File: src/rtl/simon_pkg.sv
// Shared types and sizing for the Simon Says sequence player and its helpers.
package simon_pkg;

  localparam int DATA_W    = 6;
  localparam int ADDR_W    = 5;
  localparam int MEM_DEPTH = 1 << ADDR_W;
  localparam int TIMER_W   = 8;

  typedef logic [DATA_W-1:0] symbol_t;
  typedef logic [ADDR_W-1:0] addr_t;

  typedef enum logic [3:0] {
    ST_IDLE,
    ST_P_RD,
    ST_P_WAIT,
    ST_P_SHOW,
    ST_P_GAP,
    ST_C_PRESS,
    ST_C_RD,
    ST_C_WAIT,
    ST_PASS,
    ST_FAIL
  } player_state_e;

endpackage

File: src/rtl/simon_seq_player_hold_timer.sv
// Loadable down-counter; done_o is high while the count sits at zero, so a
// load of N-1 gives a window of exactly N cycles.
module hold_timer #(
  parameter int CNT_W = simon_pkg::TIMER_W
) (
  input  logic             clk_i,
  input  logic             rst_i,
  input  logic             load_i,
  input  logic [CNT_W-1:0] value_i,
  output logic             done_o
);

  logic [CNT_W-1:0] cnt_q;

  always_ff @(posedge clk_i) begin
    if (rst_i) begin
      cnt_q <= '0;
    end else if (load_i) begin
      cnt_q <= value_i;
    end else if (cnt_q != '0) begin
      cnt_q <= cnt_q - CNT_W'(1);
    end
  end

  assign done_o = (cnt_q == '0);

endmodule

File: src/rtl/simon_seq_player.sv
// Simon Says round controller: reads the stored pattern, shows it symbol by
// symbol, then checks the player's presses against a second read of each entry.
module simon_seq_player #(
  parameter int DATA_W      = simon_pkg::DATA_W,
  parameter int ADDR_W      = simon_pkg::ADDR_W,
  parameter int HOLD_CYCLES = 4,
  parameter int GAP_CYCLES  = 2
) (
  input  logic              clk,
  input  logic              reset,
  input  logic              start,
  input  logic [ADDR_W:0]   seq_len,
  output logic [ADDR_W-1:0] r_ptr,
  output logic              r_en,
  input  logic [DATA_W-1:0] data_Out,
  output logic              show_valid,
  output logic [DATA_W-1:0] show_data,
  output logic              press_ready,
  input  logic              press_valid,
  input  logic [DATA_W-1:0] press_data,
  output logic              busy,
  output logic              pass,
  output logic              fail
);

  import simon_pkg::*;

  localparam logic [TIMER_W-1:0] HOLD_LD = TIMER_W'(HOLD_CYCLES - 1);
  localparam logic [TIMER_W-1:0] GAP_LD  = TIMER_W'(GAP_CYCLES - 1);
  localparam logic [ADDR_W:0]    LEN_MAX = (ADDR_W+1)'(1 << ADDR_W);

  player_state_e      state_q, state_d;
  logic [ADDR_W-1:0]  idx_q, idx_d;
  logic [ADDR_W:0]    len_q, len_d;
  logic [DATA_W-1:0]  show_q, show_d;
  logic [DATA_W-1:0]  press_q, press_d;
  logic               tmr_load;
  logic [TIMER_W-1:0] tmr_value;
  logic               tmr_done;
  logic               last_idx;
  logic               start_ok;

  assign last_idx = ({1'b0, idx_q} == (len_q - (ADDR_W+1)'(1)));
  assign start_ok = start && (seq_len != '0) && (seq_len <= LEN_MAX);

  hold_timer #(.CNT_W(TIMER_W)) u_hold_timer (
    .clk_i   (clk),
    .rst_i   (reset),
    .load_i  (tmr_load),
    .value_i (tmr_value),
    .done_o  (tmr_done)
  );

  always_ff @(posedge clk) begin
    if (reset) begin
      state_q <= ST_IDLE;
      idx_q   <= '0;
      len_q   <= '0;
    end else begin
      state_q <= state_d;
      idx_q   <= idx_d;
      len_q   <= len_d;
    end
  end

  // Symbol and press holding registers carry no reset; show_data is gated
  // by show_valid and press_q is only read after being written.
  always_ff @(posedge clk) begin
    show_q  <= show_d;
    press_q <= press_d;
  end

  always_comb begin
    state_d   = state_q;
    idx_d     = idx_q;
    len_d     = len_q;
    show_d    = show_q;
    press_d   = press_q;
    tmr_load  = 1'b0;
    tmr_value = HOLD_LD;
    case (state_q)
      ST_IDLE: begin
        if (start_ok) begin
          len_d   = seq_len;
          idx_d   = '0;
          state_d = ST_P_RD;
        end
      end
      ST_P_RD:   state_d = ST_P_WAIT;
      ST_P_WAIT: begin
        show_d    = data_Out;
        tmr_load  = 1'b1;
        tmr_value = HOLD_LD;
        state_d   = ST_P_SHOW;
      end
      ST_P_SHOW: begin
        if (tmr_done) begin
          tmr_load  = 1'b1;
          tmr_value = GAP_LD;
          state_d   = ST_P_GAP;
        end
      end
      ST_P_GAP: begin
        if (tmr_done) begin
          if (last_idx) begin
            idx_d   = '0;
            state_d = ST_C_PRESS;
          end else begin
            idx_d   = idx_q + ADDR_W'(1);
            state_d = ST_P_RD;
          end
        end
      end
      ST_C_PRESS: begin
        if (press_valid) begin
          press_d = press_data;
          state_d = ST_C_RD;
        end
      end
      ST_C_RD:   state_d = ST_C_WAIT;
      ST_C_WAIT: begin
        if (data_Out != press_q) begin
          state_d = ST_FAIL;
        end else if (last_idx) begin
          state_d = ST_PASS;
        end else begin
          idx_d   = idx_q + ADDR_W'(1);
          state_d = ST_C_PRESS;
        end
      end
      ST_PASS:  state_d = ST_IDLE;
      ST_FAIL:  state_d = ST_IDLE;
      default:  state_d = ST_IDLE;
    endcase
  end

  always_comb begin
    r_en        = (state_q == ST_P_RD) || (state_q == ST_C_RD);
    r_ptr       = r_en ? idx_q : '0;
    show_valid  = (state_q == ST_P_SHOW);
    show_data   = show_valid ? show_q : '0;
    press_ready = (state_q == ST_C_PRESS);
    busy        = (state_q != ST_IDLE);
    pass        = (state_q == ST_PASS);
    fail        = (state_q == ST_FAIL);
  end

endmodule

File: config.mk
export PLATFORM = asap7
export DESIGN_NAME = simon_seq_player
export DESIGN_NICKNAME = d
export VERILOG_FILES = /design/src/rtl/simon_pkg.sv /design/src/rtl/simon_seq_player_hold_timer.sv /design/src/rtl/simon_seq_player.sv
export SDC_FILE = /design/constraint.sdc
export NUM_CORES = 1
export LEC_CHECK = 0
export BUFFER_PORTS_ARGS = -buffer_cell BUFx3_ASAP7_75t_R
export CAP_MARGIN = 20
export CORE_MARGIN = 1
export CORE_UTILIZATION = 61
export CORNER = BC
export CTS_CLUSTER_DIAMETER = 15
export DETAILED_ROUTE_END_ITERATION = 10
export GPL_ROUTABILITY_DRIVEN = 0
export PLACE_DENSITY = 0.86
export SETUP_SLACK_MARGIN = 30.0
export SLEW_MARGIN = 20
export SYNTH_ARGS = -nofsm -noshare
export SYNTH_HDL_FRONTEND = slang
export SYNTH_SLANG_ARGS = --single-unit
File: constraint.sdc
# times in ps, capacitances in fF
create_clock -name clk -period 430 [get_ports clk]
set_input_delay 21.5 -clock clk [delete_from_list [all_inputs] [get_ports clk]]
set_output_delay 21.5 -clock clk [all_outputs]
set_load 2 [all_outputs]
==> reports/results.tsv, run 1 <==
metric	value	unit
status	complete, no violations	
n_diodes	0	
Slowest cell on crit path	DFFHQNx1	
Placement Cell Area	34.4	sq um
Worst Max-Slew Pin Slew	104	ps
Crit path largest cell delay	74	ps
Final Setup Violations	0	
post-synthesis cell area	30.6	sq um
drt drc	0	
vias per std cell	6.66	
Synth Instances	240	
vias in the first global route	2092	
area delta synth->final	19.1	%
Seq/Total Area, Yosys	0.334	
first-pass GRT wire length	874	microns
die area	82.5	sq um
share of the synthesized area in the top cell type	0.334	
Tot GR Track Use	0.0850	
Seq cells post-synth	35	
WL per Instance	1.58	microns
share of cells above drive strength 1	0.414	
CTS H-tree depth	2	
total gr overflow	0	
RSZ-0062 raised after global routing	no	
synth unique cells	37	
critical path required time	409	ps
io pins	39	
core box area	47.4	sq um
via count	2277	
Relative slew margins	0.675	
IR drop worst, VDD	3.21	mV
PortBufs	38	
CTS tree	done	
Worst EP arrival	228	ps
Total Power	0.668	mW
initial DRC count	62	
CP top delay family	flip-flops	
crit path launch type	flip-flop	
Pre-antenna DRT Iters	5	
Worst setup EP type	output port	
Worst Path Max Fanout	15	
die height	9.08	microns
crit path buf inv count	3	
post-layout instance area	36.4	sq um
FILL cells	235	
net total in the final layout	314	
die width	9.08	microns
final hold vios	0	
total negative setup slack	0	ps
pwr dens	18300	nW/um^2
hpwl dp	403	microns
clock skew	3.13	ps
Rows	25	
achievable frequency	4010	MHz
Clock Latency Late Sink	38	ps
Initial Utilization	0.646	
cell taking the most area after synthesis	DFFHQNx1	
final WL	541	microns
Root Buffer	BUFx2	
clock sink count	35	
Max Root-Sink Buffers	2	
WS Path Type	reg2out	
Post-synth top flop	DFFHQNx1	
Avg Cell Area, Syn	0.127	sq um
largest net degree at the start of global routing	17	
period utilization	0.580	
syn_nets	262	
Post-DRT Antenna Nets	0	
post-synthesis async set-or-reset flop share	0	
YS warnings	1	
maxcap violations	0	
Final min period	249	ps
pins over their slew limit	0	
ranking of synthesized cells by area	DFFHQNx1 (33%), NOR2x1 (6.6%), AO21x1 (6.3%)	
leakage power	23.4	nW
Worst-path clk slew	24	ps
worst hold path type	in2reg	
cells resized by post-CTS repair	0	
TritonCTS Buffers	5	
CP cell instances	INVx1 -> OR4x1 -> INVx2 -> BUFx3	
-- worst paths after layout --
kind | slack, ps | end | from | depth (start not counted)
worst max-delay path | 181 | show_valid | state_q[3] | 4
worst min-delay path | 2 | press_q[3] | press_data[3] | 4
worst min register to register | 50 | u_hold_timer.cnt_q[7] | u_hold_timer.cnt_q[6] | 2
worst max register to register | 184 | state_q[2] | state_q[3] | 7
-- cell families (layout without fill, tap and decap cells) --
kind of cell / Yosys count / count (layout) / share of synthesized area
buffers and inverters: 34 / 86 / 0.0648
flip-flops: 35 / 35 / 0.334
AO/OA/AOI/OAI: 62 / 62 / 0.239
XOR/XNOR: 14 / 14 / 0.0744
AND/OR/NAND/NOR: 95 / 95 / 0.288
-- where the power goes --
part           switching [mW]  internal (mW)  leakage (nW)
logic                   0.153          0.184          17.3
registers              0.0534          0.201          5.58
clock network          0.0405         0.0369         0.533
total                   0.247          0.421          23.4
-- worst reg2reg max path, stage by stage (launching register included) --
cell and delay (ps):
DFFHQNx1 74, INVx1 26, OR4x1 51, INVx2 20, AOI22x1 19, NAND2x1 21
AOI211x1 12, AOI221x1 13
-- cell usage in the layout, fill, tap and decap left out, drive strengths merged --
| cell type | count |
|---|---|
| OA21 | 8 |
| NAND3 | 3 |
| OAI21 | 4 |
| DFFHQN | 35 |
| AOI21 | 2 |
| AND4 | 8 |
| AO33 | 3 |
| XOR2 | 8 |
| AO31 | 2 |
| AOI22 | 1 |
| AND3 | 18 |
| AND2 | 11 |
| NAND2 | 16 |
| OA211 | 8 |
| AOI221 | 3 |
| OR4 | 3 |
| NOR2 | 23 |
| OR5 | 1 |
| INV | 23 |
| AOI211 | 2 |
| AO211 | 1 |
| OR3 | 8 |
| AO21 | 23 |
| OR2 | 4 |
| AO32 | 5 |
| XNOR2 | 6 |
| BUF | 63 |
-- flip-flops by register name, summed over array words and instances (netlist names) --
name / flops
u_hold_timer.cnt_q: 8
len_q: 6
press_q: 6
show_q: 6
idx_q: 5
state_q: 4
-- through the flow --
step / utilization / setup WS (ps) / std cells / hold WS, ps
floorplan: - / 208 / 240 / 25.1
CTS: 0.760 / 182 / 336 / 0.530
detailed placement: 0.726 / 184 / 317 / 35.6
global placement: 0.726 / 188 / 317 / 35.5
finish: 0.769 / 181 / 342 / 2.43
global route: 0.769 / 174 / 342 / 1.13
-- cell type report --
type / instances / area, sq um / area share
clock buffers: 7 / 0.714 / 0.0196
inverters: 23 / 1.02 / 0.0280
multi-input cells: 171 / 18.4 / 0.505
flip-flops and latches: 35 / 10.2 / 0.280
well taps: 50 / 1.46 / 0.0400
repair buffers: 56 / 4.64 / 0.127
-- metal layers --
| metal | vias to the layer above | wire length [microns] | global-route usage |
|---|---|---|---|
| M4 | 25 | 46 | 0.0284 |
| M2 | 1200 | 207 | 0.183 |
| M6 | 0 | 0 | 0 |
| M7 | - | 0 | 0 |
| M5 | 0 | 25 | 0.0352 |
| M1 | 939 | - | - |
| M3 | 113 | 262 | 0.168 |
-- synth_stat cells, types with 5 or more instances --
cell	instances
DFFHQNx1	35
NOR2x1	23
AO21x1	22
INVx1	22
AND3x1	18
NAND2x1	16
AND2x2	11
OA211x2	8
OA21x2	8
XOR2x2	8
AND4x1	6
BUFx2	6
OR3x1	5
-- repair_timing --
| item | in CTS | in global routing |
|---|---|---|
| hold buffers | 12 | 6 |
| endpoints found under the setup margin | 0 | 0 |
| endpoints found under the hold margin | 13 | 6 |
| setup buffers | 0 | 0 |
Power figures use the tool's default switching activity.
==> inputs of run 2 (changes only) <==
- CORE_UTILIZATION: 61 -> 57
- PLACE_DENSITY: 0.86 -> 0.82
- clock period: 430 -> 230 ps (I/O delays scaled with it)
==> run 2 against run 1 <==
Via count increased by 9.5%. Critical path depth increased by 2. Clock-buffer cell count increased by 1. Power increased by 110%. Final cell count increased by 11%. Core utilization increased by 1.9 points. Sequential share of layout area decreased by 2.5 points. Setup slack got worse by 160 ps. Combinational power increased by 120%. Wire length increased by 16%. Clock power increased to 2.6 times the previous value. Clock skew increased by 0.46 ps.
==> reports/results.tsv, run 2 (synthesis results as in run 1) <==
metric	value	unit	change
share of cells above drive strength 1	0.508		+0.0932
commonest non-fill, non-tap cell in the layout	BUFx3		
M3 WL post-DR	324	microns	+24%
Pre-antenna DRT Iters	4		-1
Worst Path Max Fanout	8		-7
pwr dens	35100	nW/um^2	+92%
final hold vios	0		unchanged
Min-Delay Path Depth	3		-1
core box area	51.2	sq um	+8.0%
leakage power	28.0	nW	+20%
first-pass GRT wire length	1050	microns	+20%
post-layout util	0.787		+0.0185
PortBufs	38		unchanged
Relative slew margins	0.794		+0.119
n_diodes	0		unchanged
CTS tree	done		
status	complete, no violations		
M2 wire length	225	microns	+8.7%
Root Buffer	BUFx2		
total negative setup slack	0	ps	unchanged
RR Startpoint	len_q[1]		
final WL	626	microns	+16%
drt drc	0		unchanged
highest metal used	M5		
TritonCTS Buffers	5		unchanged
Rows	26		+4.0%
worst hold path type	in2reg		
crit path launch type	flip-flop		
Worst setup EP type	flip-flop		
post-layout instance area	40.3	sq um	+11%
achievable frequency	4680	MHz	
Initial Utilization	0.598		-0.0478
Clock Latency Late Sink	39	ps	+2 ps
vias per std cell	6.54		-1.7%
CTS H-tree depth	2		unchanged
maxcap violations	0		unchanged
pins over their slew limit	0		unchanged
Worst EP arrival	244	ps	+17 ps
io pins	39		unchanged
Tot GR Track Use	0.0920		+0.00701
Worst Max-Slew Pin Slew	66.0	ps	-37.9 ps
via count	2493		+9.5%
Crit path largest cell delay	53	ps	-21 ps
Post-DRT Antenna Nets	0		unchanged
Worst-path clk slew	27	ps	+3 ps
clock sink count	35		unchanged
die height	9.33	microns	+2.7%
IR drop worst, VDD	7.64	mV	+140%
clock skew	3.59	ps	+0.463 ps
Final Setup Violations	0		unchanged
most frequent cells in the layout	BUFx3 (55), BUFx2 (38), DFFHQNx1 (30)		
Worst setup startpoint	len_q[1]		
hpwl dp	417	microns	+3.4%
M4 WL	54	microns	+17%
Placement Cell Area	35.4	sq um	+2.8%
Slowest cell on crit path	DFFHQNx2		
WS Path Type	reg2reg		
most flop-heavy register	u_hold_timer.cnt_q		
CP cell instances	XNOR2x1 -> OR3x1 -> AO32x2 -> OAI21x1 -> AO32x1 -> AO33x2		
RSZ-0062 raised after global routing	yes		
die width	9.33	microns	+2.7%
period utilization	0.930		
net total in the final layout	350		+11%
Max Root-Sink Buffers	2		unchanged
area delta synth->final	31.7	%	
Worst Hold Launch	seq_len[3]		
vias in the first global route	2433		+16%
Final min period	214	ps	
critical path required time	261	ps	-148 ps
reg2reg path depth	6		-1
WL per Instance	1.64	microns	+3.9%
max reg flops	8		unchanged
initial DRC count	49		-21%
largest net degree at the start of global routing	16		-1
die area	87.0	sq um	+5.4%
total gr overflow	0		unchanged
run 2: cell count changes in the layout (fill, tap and decap cells not counted):
| cell | previous run | this run |
|---|---|---|
| BUFx2 | 23 | 38 |
| BUFx24 | 0 | 1 |
| NAND2x2 | 0 | 1 |
| INVx4 | 0 | 1 |
| INVx2 | 1 | 3 |
| NAND2x1 | 16 | 15 |
| DFFHQNx1 | 35 | 30 |
| DFFHQNx2 | 0 | 5 |
| BUFx6f | 0 | 4 |
| BUFx3 | 38 | 55 |
| INVx1 | 22 | 19 |
run 2: layout make-up:
type / count / area [sq um]
multi-input cells: 171 / 18.5
fillers: 221 / 10.9
flip-flops and latches: 35 / 10.3
repair buffers: 92 / 7.84
well taps: 52 / 1.52
clock buffers: 8 / 1.11
inverters: 23 / 1.09
run 2: per-stage QoR:
stage | power [mW] | hold WS [ps] | std cells | worst slack, ps
floorplan | 1.04 | 15.1 | 240 | 19.5
global placement | 1.14 | 26.0 | 329 | 14.0
detailed placement | 1.14 | 26.2 | 329 | 12.9
CTS | 1.39 | 1.67 | 378 | 17.7
global route | 1.46 | 0.405 | 381 | 10.9
finish | 1.42 | 1.88 | 381 | 16.1
run 2: critical path, delay by kind of cell, from the launching register on:
kind	cells	cell delay (ps)
flops	1	53
simple gates	1	24
compound gates	4	104
xor+xnor	1	22
run 2: final timing paths:
check	endpoint	slack, ps
max	idx_q[1]	16
min	len_q[3]	2
max reg2reg	idx_q[1]	16
min reg2reg	u_hold_timer.cnt_q[7]	50
run 2: layer usage:
metal  vias up  GRT usage
M1        1013          -
M2        1325      0.189
M3         128      0.195
M4          27     0.0314
M5           0     0.0299
M6           0          0
M7           -          0
run 2: power by group:
part           switching [mW]  total, mW  internal (mW)  leakage [nW]
Sequential             0.0810      0.459          0.378          5.80
Clock                  0.0818      0.204          0.122         0.946
Combinational           0.337      0.754          0.417          21.2
Total                   0.500       1.42          0.917          28.0
run 2: what timing repair did:
| item | CTS | global route |
|---|---|---|
| setup endpoints to repair | 21 | 22 |
| endpoints found under the hold margin | 21 | 1 |
| pin swaps | 2 | 8 |
| setup buffers | 10 | 2 |
| hold buffers | 31 | 1 |
| cloned | 0 | 0 |
| resized for setup | 5 | 9 |
==> inputs of run 3 (changes only) <==
- ABC_AREA: unset -> 1
- CORE_UTILIZATION: 57 -> 45
- PLACE_DENSITY: 0.82 -> 0.67
==> run 3 against run 2 <==
Flip-flop and latch count stayed put. Critical endpoint is now idx_q[3]. Critical path depth is 5 higher. Power up 17%. First-iteration DRC count decreased by 61%. Highest routed layer unchanged. Global-route usage down 1.8 points. Clock skew rose by 0.92 ps. Die area grew 31%. Setup slack improved by 8.8 ps. Via count rose by 2.5%. Fmax up 4.3%. Clock-buffer cell count down 1. Clock power is 25% lower.
==> reports/results.tsv, run 3 <==
metric	value	unit	change
Max Root-Sink Buffers	2		unchanged
Tot GR Track Use	0.0743		-0.0177
Worst Path Max Fanout	5		-3
status	complete, no violations		
die width	10.7	microns	+14%
Total Power	1.65	mW	+17%
Initial Utilization	0.468		-0.129
Worst setup EP type	flip-flop		
WS Path Type	reg2reg		
final hold vios	0		unchanged
crit path launch type	flip-flop		
core box area	72.3	sq um	+41%
post-layout util	0.635		-0.152
CTS tree	done		
CP top delay family	simple AND/OR/NAND/NOR gates		
area occupied by multi-input gates	21.8	sq um	+18%
PortBufs	38		unchanged
crit path buf inv count	3		+3
IR drop worst, VDD	6.46	mV	-15%
RR Startpoint	len_q[1]		
Seq cells post-synth	35		unchanged
Final min period	205	ps	-8.83 ps
die area	114	sq um	+31%
net total in the final layout	407		+16%
final WL	634	microns	+1.3%
leakage power	31.2	nW	+12%
ranking of synthesized cells by area	DFFHQNx1 (30%), NOR2x1 (8.8%), AOI21x1 (7.9%)		
post-synthesis cell area	33.9	sq um	+11%
DP Cell Count	376		+14%
most common cell in the netlist	DFFHQNx1		
vias per std cell	5.71		-13%
Post-synth top flop	DFFHQNx1		
CP cell instances	BUFx6f -> NAND2x2 -> INVx2 -> NAND2x2 -> NAND2x1 -> XOR2x2 -> BUFx6f -> OAI21x1 -> AOI21x1 -> NOR2x2 -> NOR2x2		
pins over their slew limit	0		unchanged
Post-DRT Antenna Nets	0		unchanged
YS warnings	1		unchanged
share of cells above drive strength 1	0.516		+0.00795
RSZ-0062 raised after global routing	yes		
Worst EP arrival	236	ps	-8 ps
maxcap violations	0		unchanged
critical path required time	261	ps	about the same
post-synthesis async set-or-reset flop share	0		unchanged
achievable frequency	4880	MHz	+4.3%
WL per Instance	1.42	microns	-14%
total negative setup slack	0	ps	unchanged
final non-filler cell total	448		+18%
Seq/Total Area, Yosys	0.301		-0.0323
cell taking the most area after synthesis	DFFHQNx1		
most flop-heavy register	u_hold_timer.cnt_q		
period utilization	0.891		-0.0384
vias in the first global route	2525		+3.8%
Hold WS	1.99	ps	+0.114 ps
syn_nets	296		+13%
total gr overflow	0		unchanged
CTS H-tree depth	2		unchanged
Worst setup startpoint	len_q[1]		
Worst-path clk slew	24	ps	-2 ps
Clock Latency Late Sink	40	ps	about the same
via count	2556		+2.5%
Rows	31		+19%
first-pass GRT wire length	1090	microns	+4.3%
io pins	39		unchanged
Avg Cell Area, Syn	0.124	sq um	-3.0%
largest net degree at the start of global routing	13		-3
Worst Max-Slew Pin Slew	81.6	ps	+15.6 ps
die height	10.7	microns	+14%
hpwl dp	447	microns	+7.2%
most frequent cells in the layout	BUFx3 (69), BUFx2 (44), DFFHQNx1 (31)		
TritonCTS Buffers	5		unchanged
Worst Hold Launch	reset		
pwr dens	36000	nW/um^2	+2.3%
commonest non-fill, non-tap cell in the layout	BUFx3		
Slowest cell on crit path	DFFHQNx1		
Final Setup Violations	0		unchanged
Seq. cell area	10.3	sq um	-0.14%
Crit path largest cell delay	44	ps	-10 ps
drt drc	0		unchanged
Root Buffer	BUFx2		
initial DRC count	19		-61%
max reg flops	8		unchanged
Relative slew margins	0.745		-0.0488
share of the synthesized area in the top cell type	0.301		-0.0323
worst hold path type	in2reg		
clock sink count	35		unchanged
FILL cells	366		+66%
synth unique cells	26		-30%
n_diodes	0		unchanged
Synth Instances	274		+14%
clock skew	4.51	ps	+0.921 ps
area delta synth->final	35.6	%	
Pre-antenna DRT Iters	2		-2
Commonest cells post-synth	DFFHQNx1 (35), NOR2x1 (34), INVx1 (31), AOI21x1 (23), NAND2x1 (23)		
run 3: what timing repair did:
| item | in CTS | in global routing |
|---|---|---|
| setup endpoints to repair | 18 | 21 |
| hold buffers | 39 | 0 |
| endpoints found under the hold margin | 20 | 0 |
| setup buffers | 18 | 7 |
| resized for setup | 15 | 5 |
| pin swaps | 20 | 13 |
run 3: metal layers:
| layer | up-vias | wire [microns] | global-route usage |
|---|---|---|---|
| M6 | 0 | 0 | 0 |
| M3 | 87 | 316 | 0.152 |
| M2 | 1341 | 255 | 0.159 |
| M1 | 1101 | - | - |
| M5 | 0 | 26 | 0.0233 |
| M7 | - | 0 | 0 |
| M4 | 27 | 36 | 0.0260 |
run 3: where the power goes:
part	internal (mW)	switching [mW]	total [mW]
Combinational	0.496	0.537	1.03
Sequential	0.385	0.0798	0.465
Clock	0.0714	0.0819	0.153
Total	0.953	0.699	1.65
run 3: cells by family (layout without fill, tap and decap cells):
| family | Yosys count | count (layout) | synth area share |
|---|---|---|---|
| compound gates | 70 | 70 | 0.226 |
| xor+xnor | 12 | 12 | 0.0568 |
| buf+inv | 44 | 156 | 0.0745 |
| flops | 35 | 35 | 0.301 |
| simple gates | 113 | 113 | 0.342 |
run 3: worst reg2reg max path, stage delays in order (launching register included):
cell and delay (ps):
DFFHQNx1 44, BUFx6f 18, NAND2x2 12, INVx2 9, NAND2x2 10, NAND2x1 8
XOR2x2 27, BUFx6f 14, OAI21x1 17, AOI21x1 19, NOR2x2 12, NOR2x2 7
run 3: final timing paths:
kind         cells after the start         end  slack [ps]
min                              4    len_q[4]           2
max                             11    idx_q[3]          25
min reg2reg                      2  press_q[0]          48
max reg2reg                     11    idx_q[3]          25
run 3: cell type report:
type                       instances  area share
timing repair buffer             112       0.206
clock buffer                       7      0.0156
sequential                        35       0.223
multi-input combinational        195       0.475
clock inverter                     1     0.00159
inverter                          36      0.0387
tap                               62      0.0394
run 3: metrics by stage:
| step | instance area [sq um] | setup slack, ps |
|---|---|---|
| 6_report | 45.9 | 25.0 |
| 5_1_grt | 45.9 | 16.9 |
| 4_1_cts | 45.2 | 26.0 |
| 3_5_place_dp | 39.4 | 7.29 |
| 3_3_place_gp | 39.4 | 10.0 |
| 2_1_floorplan | 34.2 | 22.1 |
